[src/rtl/mem_port_arbiter.sv]
// Arbitrates one fixed-latency single-port memory between the fetch and data ports.
// Define ARB_PERF_CNT_EN to add the perf_if_wait / perf_d_wait request-wait counters.
module mem_port_arbiter #(
  parameter int MEM_LATENCY  = 2,
  parameter int MAX_D_STREAK = 4
) (
  input  logic        clk,
  input  logic        rst,
  input  logic        if_req,
  input  logic [31:0] if_addr,
  output logic        if_ack,
  output logic [31:0] if_rdata,
  input  logic        d_req,
  input  logic        d_we,
  input  logic [31:0] d_addr,
  input  logic [31:0] d_wdata,
  output logic        d_ack,
  output logic [31:0] d_rdata,
  output logic        mem_en,
  output logic        mem_we,
  output logic [31:0] mem_addr,
  output logic [31:0] mem_wdata,
  input  logic [31:0] mem_rdata
`ifdef ARB_PERF_CNT_EN
  ,
  output logic [31:0] perf_if_wait,
  output logic [31:0] perf_d_wait
`endif
);

  // Handshake: a requester raises *_req with its command stable and keeps it so
  // until the one-cycle *_ack; requests are only looked at while the FSM is IDLE,
  // so the cycle after an ack is free for the requester to drop or replace it.

  localparam int CW = $clog2(MEM_LATENCY + 1);
  localparam int SW = $clog2(MAX_D_STREAK + 1);

  typedef enum logic [1:0] {IDLE, ISSUE, WAIT, RESP} state_t;
  typedef enum logic [1:0] {OWN_NONE, OWN_IF, OWN_D} owner_t;

  state_t         state;
  owner_t         owner;
  logic [CW-1:0]  waitCnt;
  logic [SW-1:0]  streak;
  logic           streakFull;

  assign streakFull = (streak == SW'(MAX_D_STREAK));

  always_ff @(posedge clk or posedge rst) begin
    if (rst) begin
      state     <= IDLE;
      owner     <= OWN_NONE;
      waitCnt   <= '0;
      streak    <= '0;
      if_ack    <= 1'b0;
      d_ack     <= 1'b0;
      if_rdata  <= '0;
      d_rdata   <= '0;
      mem_en    <= 1'b0;
      mem_we    <= 1'b0;
      mem_addr  <= '0;
      mem_wdata <= '0;
    end else begin
      if_ack <= 1'b0;
      d_ack  <= 1'b0;
      mem_en <= 1'b0;
      case (state)
        IDLE: begin
          if (!if_req) streak <= '0;
          // Data has priority unless the fetch port has waited out a full streak.
          if (d_req && !(if_req && streakFull)) begin
            owner     <= OWN_D;
            mem_we    <= d_we;
            mem_addr  <= d_addr;
            mem_wdata <= d_wdata;
            mem_en    <= 1'b1;
            state     <= ISSUE;
            if (if_req) streak <= streak + 1'b1;
          end else if (if_req) begin
            owner     <= OWN_IF;
            mem_we    <= 1'b0;
            mem_addr  <= if_addr;
            mem_wdata <= '0;
            mem_en    <= 1'b1;
            streak    <= '0;
            state     <= ISSUE;
          end
        end
        ISSUE: begin
          waitCnt <= CW'(MEM_LATENCY);
          state   <= WAIT;
        end
        WAIT: begin
          if (waitCnt == CW'(1)) begin
            state <= RESP;
            if (owner == OWN_D) begin
              d_rdata <= mem_we ? 32'd0 : mem_rdata;
              d_ack   <= 1'b1;
            end else if (owner == OWN_IF) begin
              if_rdata <= mem_rdata;
              if_ack   <= 1'b1;
            end
          end else begin
            waitCnt <= waitCnt - 1'b1;
          end
        end
        RESP: begin
          owner <= OWN_NONE;
          state <= IDLE;
        end
        default: state <= IDLE;
      endcase
    end
  end

`ifdef ARB_PERF_CNT_EN
  always_ff @(posedge clk or posedge rst) begin
    if (rst) begin
      perf_if_wait <= '0;
      perf_d_wait  <= '0;
    end else begin
      if (if_req && !if_ack && (perf_if_wait != '1)) perf_if_wait <= perf_if_wait + 1'b1;
      if (d_req && !d_ack && (perf_d_wait != '1)) perf_d_wait <= perf_d_wait + 1'b1;
    end
  end
`endif

endmodule

[config.mk]
export PLATFORM = asap7
export DESIGN_NAME = mem_port_arbiter
export DESIGN_NICKNAME = d
export VERILOG_FILES = /design/src/rtl/mem_port_arbiter.sv
export SDC_FILE = /design/constraint.sdc
export NUM_CORES = 1
export LEC_CHECK = 0
export BUFFER_PORTS_ARGS = -buffer_cell BUFx4_ASAP7_75t_R
export CAP_MARGIN = 40
export CORE_ASPECT_RATIO = 0.8
export CORE_UTILIZATION = 35
export CORNER = TC
export CTS_CLUSTER_SIZE = 40
export DETAILED_ROUTE_END_ITERATION = 16
export PLACE_DENSITY = 0.7
export SLEW_MARGIN = 20
export SYNTH_ARGS = -nofsm -noshare
export SYNTH_HDL_FRONTEND = slang
export SYNTH_SLANG_ARGS = --single-unit
export TNS_END_PERCENT = 5
[constraint.sdc]
# times in ps, capacitances in fF
create_clock -name clk -period 970 [get_ports clk]
set_input_delay 242.5 -clock clk [delete_from_list [all_inputs] [get_ports clk]]
set_output_delay 242.5 -clock clk [all_outputs]
set_load 1 [all_outputs]
[asap7_excerpts/config.mk]
# Some lines of asap7/config.mk
# A value set with ?= is a default, which the design's own settings replace.
export DONT_USE_CELLS          = *x1p*_ASAP7* *xp*_ASAP7*
export DONT_USE_CELLS          += SDF* ICG*
export PLACE_DENSITY ?= 0.60
export MIN_ROUTING_LAYER       ?= M2
export MIN_CLK_ROUTING_LAYER   ?= M4
export MAX_ROUTING_LAYER       ?= M7
[asap7_excerpts/tech.lef]
# Some lines of asap7/lef/asap7_tech_1x_201209.lef
LAYER M2
  TYPE ROUTING ;
  DIRECTION HORIZONTAL ;
  WIDTH 0.018 ;
  PITCH 0.045 0.036 ;
END M2
LAYER M3
  TYPE ROUTING ;
  DIRECTION VERTICAL ;
  PITCH 0.036 ;
  WIDTH 0.018 ;
END M3
LAYER M4
  TYPE ROUTING ;
  DIRECTION HORIZONTAL ;
  PITCH 0.048 ;
  WIDTH 0.024 ;
END M4
LAYER M5
  TYPE ROUTING ;
  DIRECTION VERTICAL ;
  PITCH 0.048 ;
  WIDTH 0.024 ;
END M5
LAYER M6
  TYPE ROUTING ;
  DIRECTION HORIZONTAL ;
  PITCH 0.064 ;
  WIDTH 0.032 ;
END M6
LAYER M7
  TYPE ROUTING ;
  DIRECTION VERTICAL ;
  PITCH 0.064 ;
  WIDTH 0.032 ;
  TYPE ROUTING ;
  DIRECTION VERTICAL ;
END M7
# Some lines of asap7/lef/asap7sc7p5t_28_R_1x_220121a.lef
SITE asap7sc7p5t
  CLASS CORE ;
  SIZE 0.054 BY 0.270 ;
END asap7sc7p5t
[asap7_excerpts/setRC.tcl]
# Some lines of asap7/setRC.tcl
# kohm/um and fF/um, for estimates until the routed wires are extracted.
set_layer_rc -layer M2 -resistance 4.62311E-02 -capacitance 1.84542E-01
set_layer_rc -layer M3 -resistance 3.63251E-02 -capacitance 1.53955E-01
set_layer_rc -layer M4 -resistance 2.03083E-02 -capacitance 1.89434E-01
set_layer_rc -layer M5 -resistance 1.93005E-02 -capacitance 1.71593E-01
set_layer_rc -layer M6 -resistance 1.18619E-02 -capacitance 1.76146E-01
set_layer_rc -layer M7 -resistance 1.25311E-02 -capacitance 1.47030E-01
set_wire_rc -signal -resistance 3.23151E-02 -capacitance 1.73323E-01
set_wire_rc -clock -resistance 5.13971E-02 -capacitance 1.44549E-01
[asap7_excerpts/cells.lib]
/* An excerpt, not the whole library; the values are those that the flow read. Cells: for some kinds
   of gate, the type with the most total area after synthesis (run 1). Some cells of the worst setup
   path after layout (run 1) are included. Some of that path's arcs have their delay table, in full.
   Units and nominal conditions, the same in each file, are given once. Other cells, attributes and
   tables are omitted. */
/* asap7/lib/NLDM/asap7sc7p5t_AO_RVT_TT_nldm_211120.lib.gz */
library (asap7sc7p5t_AO_RVT_TT_nldm_211120) {
  delay_model : table_lookup;
  capacitive_load_unit (1,ff);
  leakage_power_unit : "1pW";
  time_unit : "1ps";
  voltage_unit : "1V";
  nom_temperature : 25;
  nom_voltage : 0.7;
  operating_conditions (PVT_0P7V_25C) {
    process : 1;
    temperature : 25;
    voltage : 0.7;
  }
  cell (AO32x1_ASAP7_75t_R) {
    area : 0.11664;
    leakage_power () {
      value : 118.948;
    }
    pin (Y) {
      direction : output;
      function : "(A1 * A2 * A3) + (B1 * B2)";
      max_capacitance : 46.08;
    }
    pin (A1) {
      direction : input;
      capacitance : 0.502399;
    }
    pin (A2) {
      direction : input;
      capacitance : 0.416872;
    }
    pin (A3) {
      direction : input;
      capacitance : 0.465327;
    }
    pin (B1) {
      direction : input;
      capacitance : 0.443051;
    }
    pin (B2) {
      direction : input;
      capacitance : 0.401133;
    }
  }
}
/* asap7/lib/NLDM/asap7sc7p5t_INVBUF_RVT_TT_nldm_220122.lib.gz */
library (asap7sc7p5t_INVBUF_RVT_TT_nldm_211120) {
  lu_table_template (delay_template_7x7_x1) {
    variable_1 : input_net_transition;
    variable_2 : total_output_net_capacitance;
  }
  cell (BUFx4_ASAP7_75t_R) {
    area : 0.10206;
    pin (Y) {
      direction : output;
      function : "A";
      max_capacitance : 184.32;
      timing () {
        related_pin : "A";
        timing_sense : positive_unate;
        timing_type : combinational;
        cell_fall (delay_template_7x7_x1) {
          index_1 ("5, 10, 20, 40, 80, 160, 320");
          index_2 ("2.88, 5.76, 11.52, 23.04, 46.08, 92.16, 184.32");
          values ( \
            "26.2343, 29.8807, 35.8191, 46.0612, 65.2762, 102.994, 178.149", \
            "27.8941, 31.5193, 37.4587, 47.7371, 66.9636, 104.715, 179.896", \
            "31.4725, 35.1102, 41.0524, 51.3385, 70.5737, 108.308, 183.491", \
            "38.9116, 42.5448, 48.4766, 58.6905, 77.8623, 115.406, 190.55", \
            "50.9699, 54.8296, 60.9802, 71.3553, 90.5755, 128.231, 203.381", \
            "67.451, 71.7564, 78.3801, 89.2315, 108.58, 146.122, 221.033", \
            "89.6679, 94.5543, 101.947, 113.531, 133.21, 170.792, 245.969" \
          );
        }
      }
    }
    pin (A) {
      direction : input;
      capacitance : 0.538751;
    }
  }
  cell (INVx1_ASAP7_75t_R) {
    area : 0.04374;
    leakage_power () {
      value : 51.1588;
    }
    pin (Y) {
      direction : output;
      function : "!A";
      max_capacitance : 46.08;
    }
    pin (A) {
      direction : input;
      capacitance : 0.619928;
    }
  }
}
/* asap7/lib/NLDM/asap7sc7p5t_OA_RVT_TT_nldm_211120.lib.gz */
library (asap7sc7p5t_OA_RVT_TT_nldm_211120) {
  lu_table_template (delay_template_7x7_x1) {
    variable_1 : input_net_transition;
    variable_2 : total_output_net_capacitance;
  }
  cell (OA31x2_ASAP7_75t_R) {
    area : 0.2187;
    pin (Y) {
      direction : output;
      function : "(A1 * B1) + (A2 * B1) + (A3 * B1)";
      max_capacitance : 92.16;
      timing () {
        related_pin : "A3";
        timing_sense : positive_unate;
        timing_type : combinational;
        cell_rise (delay_template_7x7_x1) {
          index_1 ("5, 10, 20, 40, 80, 160, 320");
          index_2 ("1.44, 2.88, 5.76, 11.52, 23.04, 46.08, 92.16");
          values ( \
            "25.0597, 28.948, 35.5849, 47.5392, 70.5684, 116.254, 207.462", \
            "26.418, 30.3392, 36.9512, 48.9353, 71.9606, 117.645, 208.855", \
            "29.3961, 33.2785, 39.8913, 51.8587, 74.8906, 120.668, 211.832", \
            "35.1633, 39.0822, 45.7021, 57.6546, 80.714, 126.412, 217.638", \
            "43.4085, 47.4747, 54.2281, 66.5204, 89.6147, 135.322, 226.557", \
            "55.3356, 59.6919, 66.6801, 78.7915, 102.048, 148.162, 239.359", \
            "71.7353, 76.673, 84.1675, 96.7368, 119.841, 165.786, 257.357" \
          );
        }
      }
    }
    pin (A1) {
      direction : input;
      capacitance : 0.881756;
    }
    pin (A2) {
      direction : input;
      capacitance : 0.886317;
    }
    pin (A3) {
      direction : input;
      capacitance : 1.06364;
    }
    pin (B1) {
      direction : input;
      capacitance : 0.5018;
    }
  }
}
/* asap7/lib/NLDM/asap7sc7p5t_SEQ_RVT_TT_nldm_220123.lib */
library (asap7sc7p5t_SEQ_RVT_TT_nldm_220123) {
  cell (DFFASRHQNx1_ASAP7_75t_R) {
    area : 0.37908;
    leakage_power () {
      value : 288.555;
    }
    pin (QN) {
      direction : output;
      function : "IQN";
      max_capacitance : 46.08;
    }
    pin (CLK) {
      direction : input;
      capacitance : 0.462899;
    }
    pin (D) {
      direction : input;
      capacitance : 0.561679;
    }
    pin (RESETN) {
      direction : input;
      capacitance : 0.73979;
    }
    pin (SETN) {
      direction : input;
      capacitance : 1.07945;
    }
    ff (IQN,IQNN) {
      clear : "!SETN";
      clocked_on : "CLK";
      next_state : "!D";
      preset : "!RESETN";
    }
  }
}
/* asap7/lib/NLDM/asap7sc7p5t_SIMPLE_RVT_TT_nldm_211120.lib.gz */
library (asap7sc7p5t_SIMPLE_RVT_TT_nldm_211120) {
  lu_table_template (delay_template_7x7_x1) {
    variable_1 : input_net_transition;
    variable_2 : total_output_net_capacitance;
  }
  cell (AND4x1_ASAP7_75t_R) {
    area : 0.10206;
    leakage_power () {
      value : 92.1278;
    }
    pin (Y) {
      direction : output;
      function : "(A * B * C * D)";
      max_capacitance : 46.08;
    }
    pin (A) {
      direction : input;
      capacitance : 0.59462;
    }
    pin (B) {
      direction : input;
      capacitance : 0.552521;
    }
    pin (C) {
      direction : input;
      capacitance : 0.549304;
    }
    pin (D) {
      direction : input;
      capacitance : 0.567779;
    }
  }
  cell (NOR2x1_ASAP7_75t_R) {
    area : 0.08748;
    pin (Y) {
      direction : output;
      function : "(!A * !B)";
      max_capacitance : 46.08;
      timing () {
        related_pin : "B";
        timing_sense : negative_unate;
        timing_type : combinational;
        cell_fall (delay_template_7x7_x1) {
          index_1 ("5, 10, 20, 40, 80, 160, 320");
          index_2 ("0.72, 1.44, 2.88, 5.76, 11.52, 23.04, 46.08");
          values ( \
            "7.43746, 9.9339, 14.7059, 24.0768, 42.7838, 80.1094, 154.764", \
            "9.06089, 11.5417, 16.4448, 25.7787, 44.5342, 81.8424, 156.466", \
            "11.6821, 14.8341, 19.867, 29.299, 48.0189, 85.2409, 159.968", \
            "15.2783, 19.5744, 26.2043, 36.3938, 55.0684, 92.5107, 166.811", \
            "20.1884, 25.9605, 35.1044, 48.7026, 69.7167, 107.044, 181.205", \
            "26.9752, 34.8514, 47.2917, 66.0905, 94.0984, 135.964, 210.14", \
            "36.3657, 47.0843, 63.6853, 89.4632, 127.108, 184.665, 268.804" \
          );
        }
      }
    }
    pin (A) {
      direction : input;
      capacitance : 1.00136;
    }
    pin (B) {
      direction : input;
      capacitance : 1.01718;
    }
  }
}
---- Use of the excerpt's cells after synthesis (run 1) ----
instances and area
  cell type         number  area of all instances (µm²)
  DFFASRHQNx1       141     53.450
  AO32x1            66      7.698
  INVx1             144     6.299
  AND4x1            34      3.470
  NOR2x1            3       0.262
  OA31x2            1       0.219
  other types (22)  208     19.114
  all cells         597     90.513

---- Cell delays on the worst setup path of the routed design (run 1) ----
With extracted wires. A load is pins plus wire; the timer also models wire resistance, so a delay can differ from the table's value at that load.
start of the path
  path kind ............................... in2reg
  arrival at the input port ............... 242.5 ps
arcs
  cell type  arc      edge in and out  wire delay to the input (ps)  input slew (ps)  fanout  load capacitance (fF)  arc delay (ps)  arrival at the output (ps)
  BUFx4      A -> Y   fall -> fall     0.1                           0.2              6       4.50                   26.5            269.1
  NAND2x1    B -> Y   fall -> rise     0.4                           16.3             1       1.27                   14.6            284.2
  OA31x2     A3 -> Y  rise -> rise     0.1                           25.2             69      47.26                  115.9           400.2
  NOR2x1     B -> Y   rise -> fall     5.7                           232.6            4       3.52                   59.5            465.4
  BUFx6f     A -> Y   fall -> fall     0.2                           70.0             15      12.02                  38.1            503.7
  BUFx6f     A -> Y   fall -> fall     5.2                           27.2             15      11.45                  27.9            536.7
  AO21x1     B -> Y   fall -> fall     1.6                           20.5             1       0.71                   24.7            563.0
end of the path
  arrival ................................. 563.1 ps
  data required time ...................... 1042.3 ps
  slack ................................... 479.2 ps

==> metrics, run 1 <==
worst vdd ir=1.74 mV; Non-Filler Instances=1101; HPWL Detailed=1.67 mm; largest net degree at the start of global routing=76; share of cells above drive strength 1=0.359; Critical Path End Type=register; Starting Density=0.360; H-Tree Depth=4; CTS tree=done; hold path startpoint=mem_wdata[12]; Hold Path Cell Cnt=2; router iterations before antenna repair=4; net count reported at finish=1117; Adder-Cell Fraction of Synth Area=0; Crit Path Max Fanout=69; vias per cell=6.68; fin crit share=0.506; Area Growth Syn to Fin=43.9%; XOR/XNOR Fraction of Synth Area=0.00354; slew margin rel.=0.259; all-layer global routing usage=0.0885; core area=252 um2; synthesized flop and latch total=141; CP max stage cell=OA31x2; Worst EP required=1042 ps; Worst-path clk slew=between 15 and 20 ps; root buf cell=BUFx4; final core utilization=0.517; post-CTS resize count=0; Hold WC Path Type=register to register; PD cells=6490 nW/um2; total global routing overflow=0; full die area=327 um2; Rows=52; Seq/Total Area, Yosys=0.591; # fillers=between 1000 and 1500; main combinational cell family by area after synthesis=compound AO/OA/AOI/OAI gates; # Max-Cap Violations=0; critical path data arrival time=563 ps; Setup crit start kind=input pin; total CTS buffers=17; CP Buf/Inv Count=3; Die H=~16 um; DRC Markers=0; status=complete, no violations; CP top delay family=compound AO/OA/AOI/OAI gates; Post-CTS Hold Buffers=0; Final ANT Viol Nets=0; final hold slack=67.2 ps; Post-Syn Area=90.5 um2; GP Congestion=0.547; max-slew violation count=0; R2R setup slack=578 ps; PortBufs=264; clock sink total=141; Crit Reg-Reg Startpoint=streak[0]; worst-skew pair later-pin latency=86 ps; Final Hold Vio Count=0; final clock skew=7.62 ps; I/O pin count=265; worst slew pin tran=237 ps; initial DRC count=161; post-synthesis compound-gate area fraction=0.199; min Tclk post-route=between 400 and 500 ps; CP peak stage delay=around 120 ps; routed vias=7351; Critical Path Start=if_req; Synth Warn #=1; wirelength, routed=~2.4 mm; first-pass GRT wire length=3.68 mm; Max Root-Sink Buffers=2; Routed WL per cell=about 2.1 um; Top cell by count, worst path=BUFx6f; Post-Synthesis Cells=around 600; RSZ-0062 raised after global routing=false; setup TNS=0 ps; Finish-stage setup viols=0; register area=53.5 um2; Placed Cells incl. Taps=1065; Multi-input gate area=26.4 um2; Inserted Diodes=0; kind of critical path=input pin to register; Die Width=approximately 20 um; syn avg cell area=0.152 um2; vias in the first global route=6790; crit path cell chain=BUFx4 > NAND2x1 > OA31x2 > NOR2x1 > BUFx6f > BUFx6f > AO21x1; Critical Path Stages=7; post-synth cell types=28; Worst Reg2Reg Path Length in Cells=6; simple logic cell fraction of the synthesized area=0.0897; number of setup buffers added after CTS=0; Fmax=2.04 GHz; Static Leak=0.0952 uW
registers in the layout, indices dropped and copies added, names as in the netlist:
name	count
mem_we	1
streak	3
waitCnt	2
mem_en	1
d_rdata	32
if_rdata	32
state	2
if_ack	1
mem_wdata	32
mem_addr	32
owner	2
d_ack	1
layout make-up:
class                   count  share of cell area
flip-flops and latches    141               0.410
inverters                 146              0.0497
well taps                 104              0.0233
tie cells                 141              0.0474
repair buffers            275               0.221
clock inverters            14              0.0182
multi-input cells         262               0.203
clock buffers              18              0.0274
report_power, final:
group          internal (uW)  switching (uW)  total (uW)
Combinational            215             171         386
Sequential               265            27.0         292
Clock                   85.9            81.4         167
synthesized netlist by cell type:
cell type | number | area share
XOR2x2 | 2 | 0.0035
AO32x1 | 66 | 0.085
BUFx3 | 1 | 0.00097
NOR2x2 | 1 | 0.0016
BUFx6f | 7 | 0.011
OA22x2 | 1 | 0.0016
OAI21x1 | 1 | 0.0013
AND2x2 | 4 | 0.0039
DFFASRHQNx1 | 141 | 0.59
AO21x1 | 70 | 0.068
NOR2x1 | 3 | 0.0029
OA31x2 | 1 | 0.0024
TIEHIx1 | 1 | 0.00048
AND4x2 | 1 | 0.0013
OA211x2 | 2 | 0.0026
OR4x1 | 1 | 0.0011
AND3x1 | 1 | 0.00097
BUFx12f | 1 | 0.0029
OR3x1 | 33 | 0.032
INVx1 | 144 | 0.070
INVx2 | 1 | 0.00064
OR4x2 | 1 | 0.0013
BUFx2 | 38 | 0.031
AND4x1 | 34 | 0.038
AND2x4 | 1 | 0.0016
INVx3 | 1 | 0.00081
NAND2x1 | 5 | 0.0048
OA21x2 | 34 | 0.038
cells in the final DEF, fill, tap and decap left out, types with 3 or more instances in the layout:
master	count
INVx1	143
NAND2x1	5
OA21x2	34
BUFx6f	6
DFFASRHQNx1	141
INVx3	3
INVx6	4
AO32x1	66
BUFx3	3
INVx4	3
AND2x2	4
BUFx10	17
BUFx4	265
TIEHIx1	141
NOR2x1	3
AND4x1	34
OR3x1	33
AO21x1	70
cells by family after synthesis:
group,count (synthesis)
buffers and inverters,193
DFF,141
AOI/OAI and AO/OA,175
xor gates and xnor gates,2
other,1
and+or+nand+nor,85
path summary, 6_finish.rpt:
| kind | end |
|---|---|
| worst min register to register | mem_wdata[12] |
| max in group asynchronous | mem_we |
| worst max register to register | owner[0] |
| min in group asynchronous | mem_wdata[17] |
| worst max-delay path | owner[0] |
| worst min-delay path | mem_wdata[12] |
routing by layer:
metal	GRT usage	wire length, um
M2	0.197	860
M3	0.150	994
M4	0.0546	338
M5	0.0406	173
M6	0	0
M7	0	0
worst reg2reg max path, delay by kind of cell, from the launching register on:
family                 cells  stage delay, ps
AO/OA/AOI/OAI              2             146
buffers and inverters      3             100
flip-flops                 1              73
AND/OR/NAND/NOR            1              65
through the flow:
stage	cell area, um2	total power [uW]	worst slack (ps)
2_1_floorplan	96.6	528	346
3_3_place_gp	123	676	346
3_5_place_dp	124	682	343
4_1_cts	130	849	426
5_1_grt	130	878	474
6_report	130	845	479
(Power assumes the default switching activity.)
==> run 2: changes to the inputs <==
Settings changed: ABC_AREA set to 1, PLACE_DENSITY 0.7 to 0.68.
Clock period 970 ps to 468 ps, I/O delays scaled along.
==> run 2 against run 1 <==
Non-clock buffer count rose by 1. Area after synthesis rose by 25%. Clock skew down 2.5 ps. Die area is 22% higher. Critical endpoint is now if_rdata[13]. Cell area grew 16%. Largest power group unchanged. Worst setup slack got worse by 320 ps. Count of clock-buffer cells in the layout increased by 5. Hold slack worse by 9.6 ps. Synthesized cell count grew 33%.
==> metrics, run 2 <==
FFs w/ async S/R, synth=1.00 (unchanged); Crit Path Max Fanout=67 (-2.9%); Synth Flop Type=DFFASRHQNx1; post-synth top area share=0.473 (-0.118); Area Growth Syn to Fin=33.4%; final clock skew=5.12 ps (-2.50 ps); ranking of synthesized cells by area=DFFASRHQNx1 (47%), NAND2x1 (10%), NAND3x1 (9.1%), AND2x2 (7.7%), OAI21x1 (7.0%); setup TNS=0 ps (unchanged); total global routing overflow=0 (unchanged); CP top delay family=simple AND/OR/NAND/NOR gates; crit path cell chain=INVx1 > AND4x1 > BUFx6f > NAND3x1 > NAND2x1; router iterations before antenna repair=4 (unchanged); worst vdd ir=4.05 mV (+130%); Starting Density=0.354 (-0.00531); Crit Reg-Reg Startpoint=state[1]; reg2reg end=if_rdata[13]; number of setup buffers added after CTS=0 (unchanged); HPWL Detailed=1.94 mm (+17%); Synth area leader=DFFASRHQNx1; largest net degree at the start of global routing=68 (-11%); full die area=399 um2 (+22%); Max Root-Sink Buffers=2 (unchanged); CTS tree=done; first-pass GRT wire length=4.06 mm (+10%); min Tclk post-route=309 ps; vias per cell=6.06 (-9.2%); final hold slack=57.7 ps (-9.56 ps); commonest non-fill, non-tap cell in the layout=BUFx4; DRC Markers=0 (unchanged); net count reported at finish=1314 (+18%); Setup WS post-layout=159 ps (-321 ps); Inserted Diodes=0 (unchanged); Post-Synthesis Cells=793 (+33%); H-Tree Depth=4 (unchanged); core area=319 um2 (+27%); Die H=18.1 um (+10%); Worst-path clk slew=17 ps (about the same); status=complete, no violations; Seq/Total Area, Yosys=0.473 (-0.118); Post-Syn Area=113 um2 (+25%); Final ANT Viol Nets=0 (unchanged); vias in the first global route=7419 (+9.3%); Final Hold Vio Count=0 (unchanged); fin crit share=0.661; wirelength, routed=2.62 mm (+11%); Routed WL per cell=2.00 um (-7.1%); R2R setup slack=159 ps (-420 ps); Static Leak=0.107 uW (+13%); Setup crit start kind=register; worst-skew pair later-pin latency=84 ps (-2 ps); Finish-stage setup viols=0 (unchanged); PortBufs=264 (unchanged); CP max stage cell=DFFASRHQNx1; max-slew violation count=0 (unchanged); I/O pin count=265 (unchanged); Synth Warn #=1 (unchanged); CP Buf/Inv Count=2 (-1); post-synth cell types=24 (-14%); critical path data arrival time=372 ps (-192 ps); Post-Place Setup Slack=125 ps (-218 ps); Non-Filler Instances=1311 (+19%); total CTS buffers=17 (unchanged); Die Width=22.1 um (+11%); kind of critical path=register to register; clock sink total=141 (unchanged); Critical Path End Type=register; Rows=59 (+13%); syn avg cell area=0.143 um2 (-6.0%); # Max-Cap Violations=0 (unchanged); Post-CTS Hold Buffers=0 (unchanged); Hold WC Path Type=input pin to async pin; routed vias=7948 (+8.1%); CP peak stage delay=73 ps (-43 ps); root buf cell=BUFx4; all-layer global routing usage=0.0813 (-0.00718); Placed Cells incl. Taps=1280 (+20%); Fmax=about 3.2 GHz; most frequent cells in the layout=BUFx4 (265), INVx1 (141), DFFASRHQNx1 (141), TIEHIx1 (141), NAND2x1 (135); initial DRC count=183 (+14%); RSZ-0062 raised after global routing=false; synthesized flop and latch total=141 (unchanged); Total Power=2060 uW (+140%); PD cells=13700 nW/um2 (+110%); # fillers=1642 (+21%); slew margin rel.=0.310 (+0.0511); worst slew pin tran=221 ps (-16.3 ps); top cells by count, synth=INVx1 (143), DFFASRHQNx1 (141), NAND2x1 (135); Worst EP required=530 ps (-512 ps); Worst Reg2Reg Path Length in Cells=5 (-1); post-CTS resize count=0 (unchanged); top-count cell post-synth=INVx1; GP Congestion=0.571 (+4.4%); share of cells above drive strength 1=0.353 (-0.00619)
## run 2: how the worst max path moves through the flow
| stage | startpoint | slack (ps) | endpoint | cells past startpoint |
|---|---|---|---|---|
| CTS | state[0] | 157 | if_rdata[18] | 5 |
| floorplan | rst | 169 | d_ack | 1 |
| finish | state[1] | 159 | if_rdata[13] | 5 |
| global route | state[0] | 145 | if_rdata[14] | 5 |
| detailed placement | d_req | 125 | mem_addr[22] | 8 |
| global placement | d_req | 130 | mem_addr[22] | 8 |
## run 2: stage by stage
stage	util	cell area [um2]
5_1_grt	0.473	151
2_1_floorplan	-	119
4_1_cts	0.473	151
6_report	0.473	151
3_5_place_dp	0.457	146
3_3_place_gp	0.457	146
## run 2: report_power, final
group	internal, uW	switching, uW	total (uW)
registers	593	55.2	648
clock network	193	147	340
logic	506	568	1070
total	1290	770	2060
## run 2: final cells by class
cell class | count | area, um2 | area share
timing repair buffer | 276 | 28.3 | 0.187
tie | 141 | 6.17 | 0.0409
tap | 118 | 3.44 | 0.0228
clock buffer | 23 | 4.27 | 0.0283
clock inverter | 8 | 0.685 | 0.00454
sequential | 141 | 53.5 | 0.354
multi-input combinational | 456 | 47.9 | 0.318
inverter | 148 | 6.62 | 0.0439
## run 2: layer usage
layer  part of all wire  vias to the layer above  wire [um]  GRT usage
M1                    -                     3033          -          -
M2                 0.38                     4228        996      0.183
M3                 0.41                      507       1080      0.135
M4                 0.15                      180        381     0.0588
M5                0.061                        0        161     0.0309
M6                    0                        0          0          0
M7                    0                        -          0          0
## run 2: kinds of logic after synthesis
family                    synth area share
xor gates and xnor gates           0.00284
DFF                                  0.473
buffers and inverters                0.103
AOI/OAI and AO/OA                    0.133
other                             0.000387
and+or+nand+nor                      0.288
==> run 3: changes to the inputs <==
Settings changed: ABC_AREA 1 to 0, PLACE_DENSITY 0.68 to 0.72.
Clock period 468 ps to 275 ps, I/O delays scaled along.
==> run 3 against run 2 <==
Core utilization rose by 5.0 points. Worst setup slack worse by 150 ps. Wire length fell by 8.2%. Flip-flop and latch count is the same. Final cell count fell by 15%. Die area decreased by 18%. Power up 46%.
==> metrics, run 3 (synthesis results as in run 1) <==
Worst Reg2Reg Path Length in Cells=6 (+1); Setup crit start kind=register; max-slew violation count=0 (unchanged); CP peak stage delay=71 ps (-3 ps); net count reported at finish=1134 (-14%); # fillers=1272 (-23%); root buf cell=BUFx4; crit path cell chain=INVx1 > AND4x2 > BUFx6f > NAND2x1 > BUFx6f > AO21x1; number of setup buffers added after CTS=0 (unchanged); HPWL Detailed=1.77 mm (-8.8%); routed vias=7497 (-5.7%); setup TNS=0 ps (unchanged); reg2reg end=d_rdata[24]; most frequent cells in the layout=BUFx4 (265), INVx1 (143), DFFASRHQNx1 (141), TIEHIx1 (141), AO21x1 (70); Crit Reg-Reg Startpoint=waitCnt[0]; post-CTS resize count=0 (unchanged); Rows=52 (-12%); Final ANT Viol Nets=0 (unchanged); switching component of the power=998 uW (+30%); DRC Markers=0 (unchanged); initial DRC count=181 (-1.1%); all-layer global routing usage=0.0897 (+0.00837); largest net degree at the start of global routing=69 (+1.5%); Worst EP required=349 ps (-181 ps); final instance area=132 um2 (-13%); Final Hold Vio Count=0 (unchanged); placed instance area=126 um2 (-14%); R2R setup slack=13 ps (-146 ps); Worst-path clk slew=16 ps (about the same); wire length on M2=865 um (-13%); Post-Place Setup Slack=22.2 ps (-103 ps); router iterations before antenna repair=6 (+2); GP Congestion=0.554 (-2.9%); worst-skew pair later-pin latency=83 ps (about the same); Routed WL per cell=2.15 um (+7.7%); Top cell by count, worst path=BUFx6f; # Max-Cap Violations=0 (unchanged); wirelength, routed=2.41 mm (-8.2%); Die Width=20.0 um (-9.6%); Int Power=2020 uW (+56%); first-pass GRT wire length=3.72 mm (-8.2%); Hold WC Path Type=input pin to async pin; H-Tree Depth=4 (unchanged); PD cells=22900 nW/um2 (+68%); total global routing overflow=0 (unchanged); Total Power=3010 uW (+46%); vias in the first global route=7021 (-5.4%); Static Leak=0.0975 uW (-9.1%); Worst Setup EP=d_rdata[24]; final core utilization=0.523 (+0.0498); Fmax=3.81 GHz (+18%); fin crit share=0.954 (+0.293); share of cells above drive strength 1=0.370 (+0.0169); total CTS buffers=17 (unchanged); critical path data arrival time=337 ps (-35 ps); kind of critical path=register to register; M3 WL=1.06 mm (-2.2%); Clk network pwr share=0.195 (+0.030); PortBufs=264 (unchanged); slew margin rel.=0.687 (+0.377); Crit Path Max Fanout=33 (-51%); Area Growth Syn to Fin=45.3%; CP max stage cell=DFFASRHQNx1; full die area=327 um2 (-18%); M4 wire length=327 um (-14%); final clock skew=5.08 ps (-0.0430 ps); CTS tree=done; worst slew pin tran=100 ps (-121 ps); clock sink total=141 (unchanged); Finish-stage setup viols=0 (unchanged); Setup WS post-layout=12.6 ps (-146 ps); Critical Path End Type=register; sw frac=0.331 (-0.0423); commonest non-fill, non-tap cell in the layout=BUFx4; part of the power in registers=0.339 (+0.025); status=complete, no violations; min Tclk post-route=262 ps (-47.0 ps); vias per cell=6.71 (+11%); RSZ-0062 raised after global routing=false; Inserted Diodes=0 (unchanged); I/O pin count=265 (unchanged); worst vdd ir=7.08 mV (+75%); Max Root-Sink Buffers=2 (unchanged); Post-CTS Hold Buffers=0 (unchanged); Critical Path Start=waitCnt[0]; Die H=16.4 um (-9.4%); Starting Density=0.360 (+0.00531); Combinational Power Share=0.466 (-0.055); core area=252 um2 (-21%)
## run 3: cell types whose count changed in the layout (fill, tap and decap cells not counted), moves of 32 or more
cell / delta
AND2x2: -96
AND4x1: +33
AO21x1: +35
AO32x1: +66
AOI21x1: -34
NAND2x1: -130
NAND3x1: -64
OA21x2: +33
OAI21x1: -67
OR3x1: +32
## run 3: routing by layer
layer,vias to the layer above,track usage,share of wire
M3,612,0.163,0.44
M6,0,0,0
M4,159,0.0492,0.14
M7,-,0,0
M5,2,0.0364,0.065
M2,4030,0.197,0.36
M1,2694,-,-
## run 3: area by class of cell
class | count | area [um2] | share of cell area
Multi-Input combinational cell | 262 | 26.4 | 0.201
Tie cell | 141 | 6.17 | 0.0469
Sequential cell | 141 | 53.5 | 0.406
Tap cell | 104 | 3.03 | 0.0231
Inverter | 146 | 6.47 | 0.0492
Timing Repair Buffer | 292 | 30.2 | 0.230
Clock inverter | 14 | 2.20 | 0.0167
Clock buffer | 18 | 3.54 | 0.0269
## run 3: power groups by stage
stage               sequential [uW]  clock (uW)  combinational [uW]
global route                   1040         612                1470
floorplan                      1020           0                 836
finish                         1020         587                1400
global placement               1030           0                1400
detailed placement             1040           0                1410
CTS                            1020         593                1420
## run 3: critical path, delay by kind of cell (launching register included)
kind            cells  cell delay (ps)
compound gates      1               31
buf+inv             3               82
flops               1               71
simple gates        2               56
## run 3: how the worst min path moves through the flow
| stage | start | end | slack (ps) | cells after the start |
|---|---|---|---|---|
| 2_1_floorplan | mem_wdata[10] | mem_wdata[10] | 70 | 2 |
| 3_3_place_gp | mem_wdata[0] | mem_wdata[0] | 68 | 2 |
| 3_5_place_dp | mem_wdata[3] | mem_wdata[3] | 68 | 2 |
| 4_1_cts | rst | mem_wdata[12] | 5 | 2 |
| 5_1_grt | rst | mem_wdata[12] | 1 | 2 |
| 6_report | rst | mem_wdata[12] | 3 | 2 |
## run 3: per-stage QoR
step / instances / hold WS (ps)
3_3_place_gp: 1086 / 68.0
4_1_cts: 1118 / 4.75
5_1_grt: 1118 / 1.08
3_5_place_dp: 1086 / 68.0
2_1_floorplan: 737 / 70.3
6_report: 1118 / 2.99
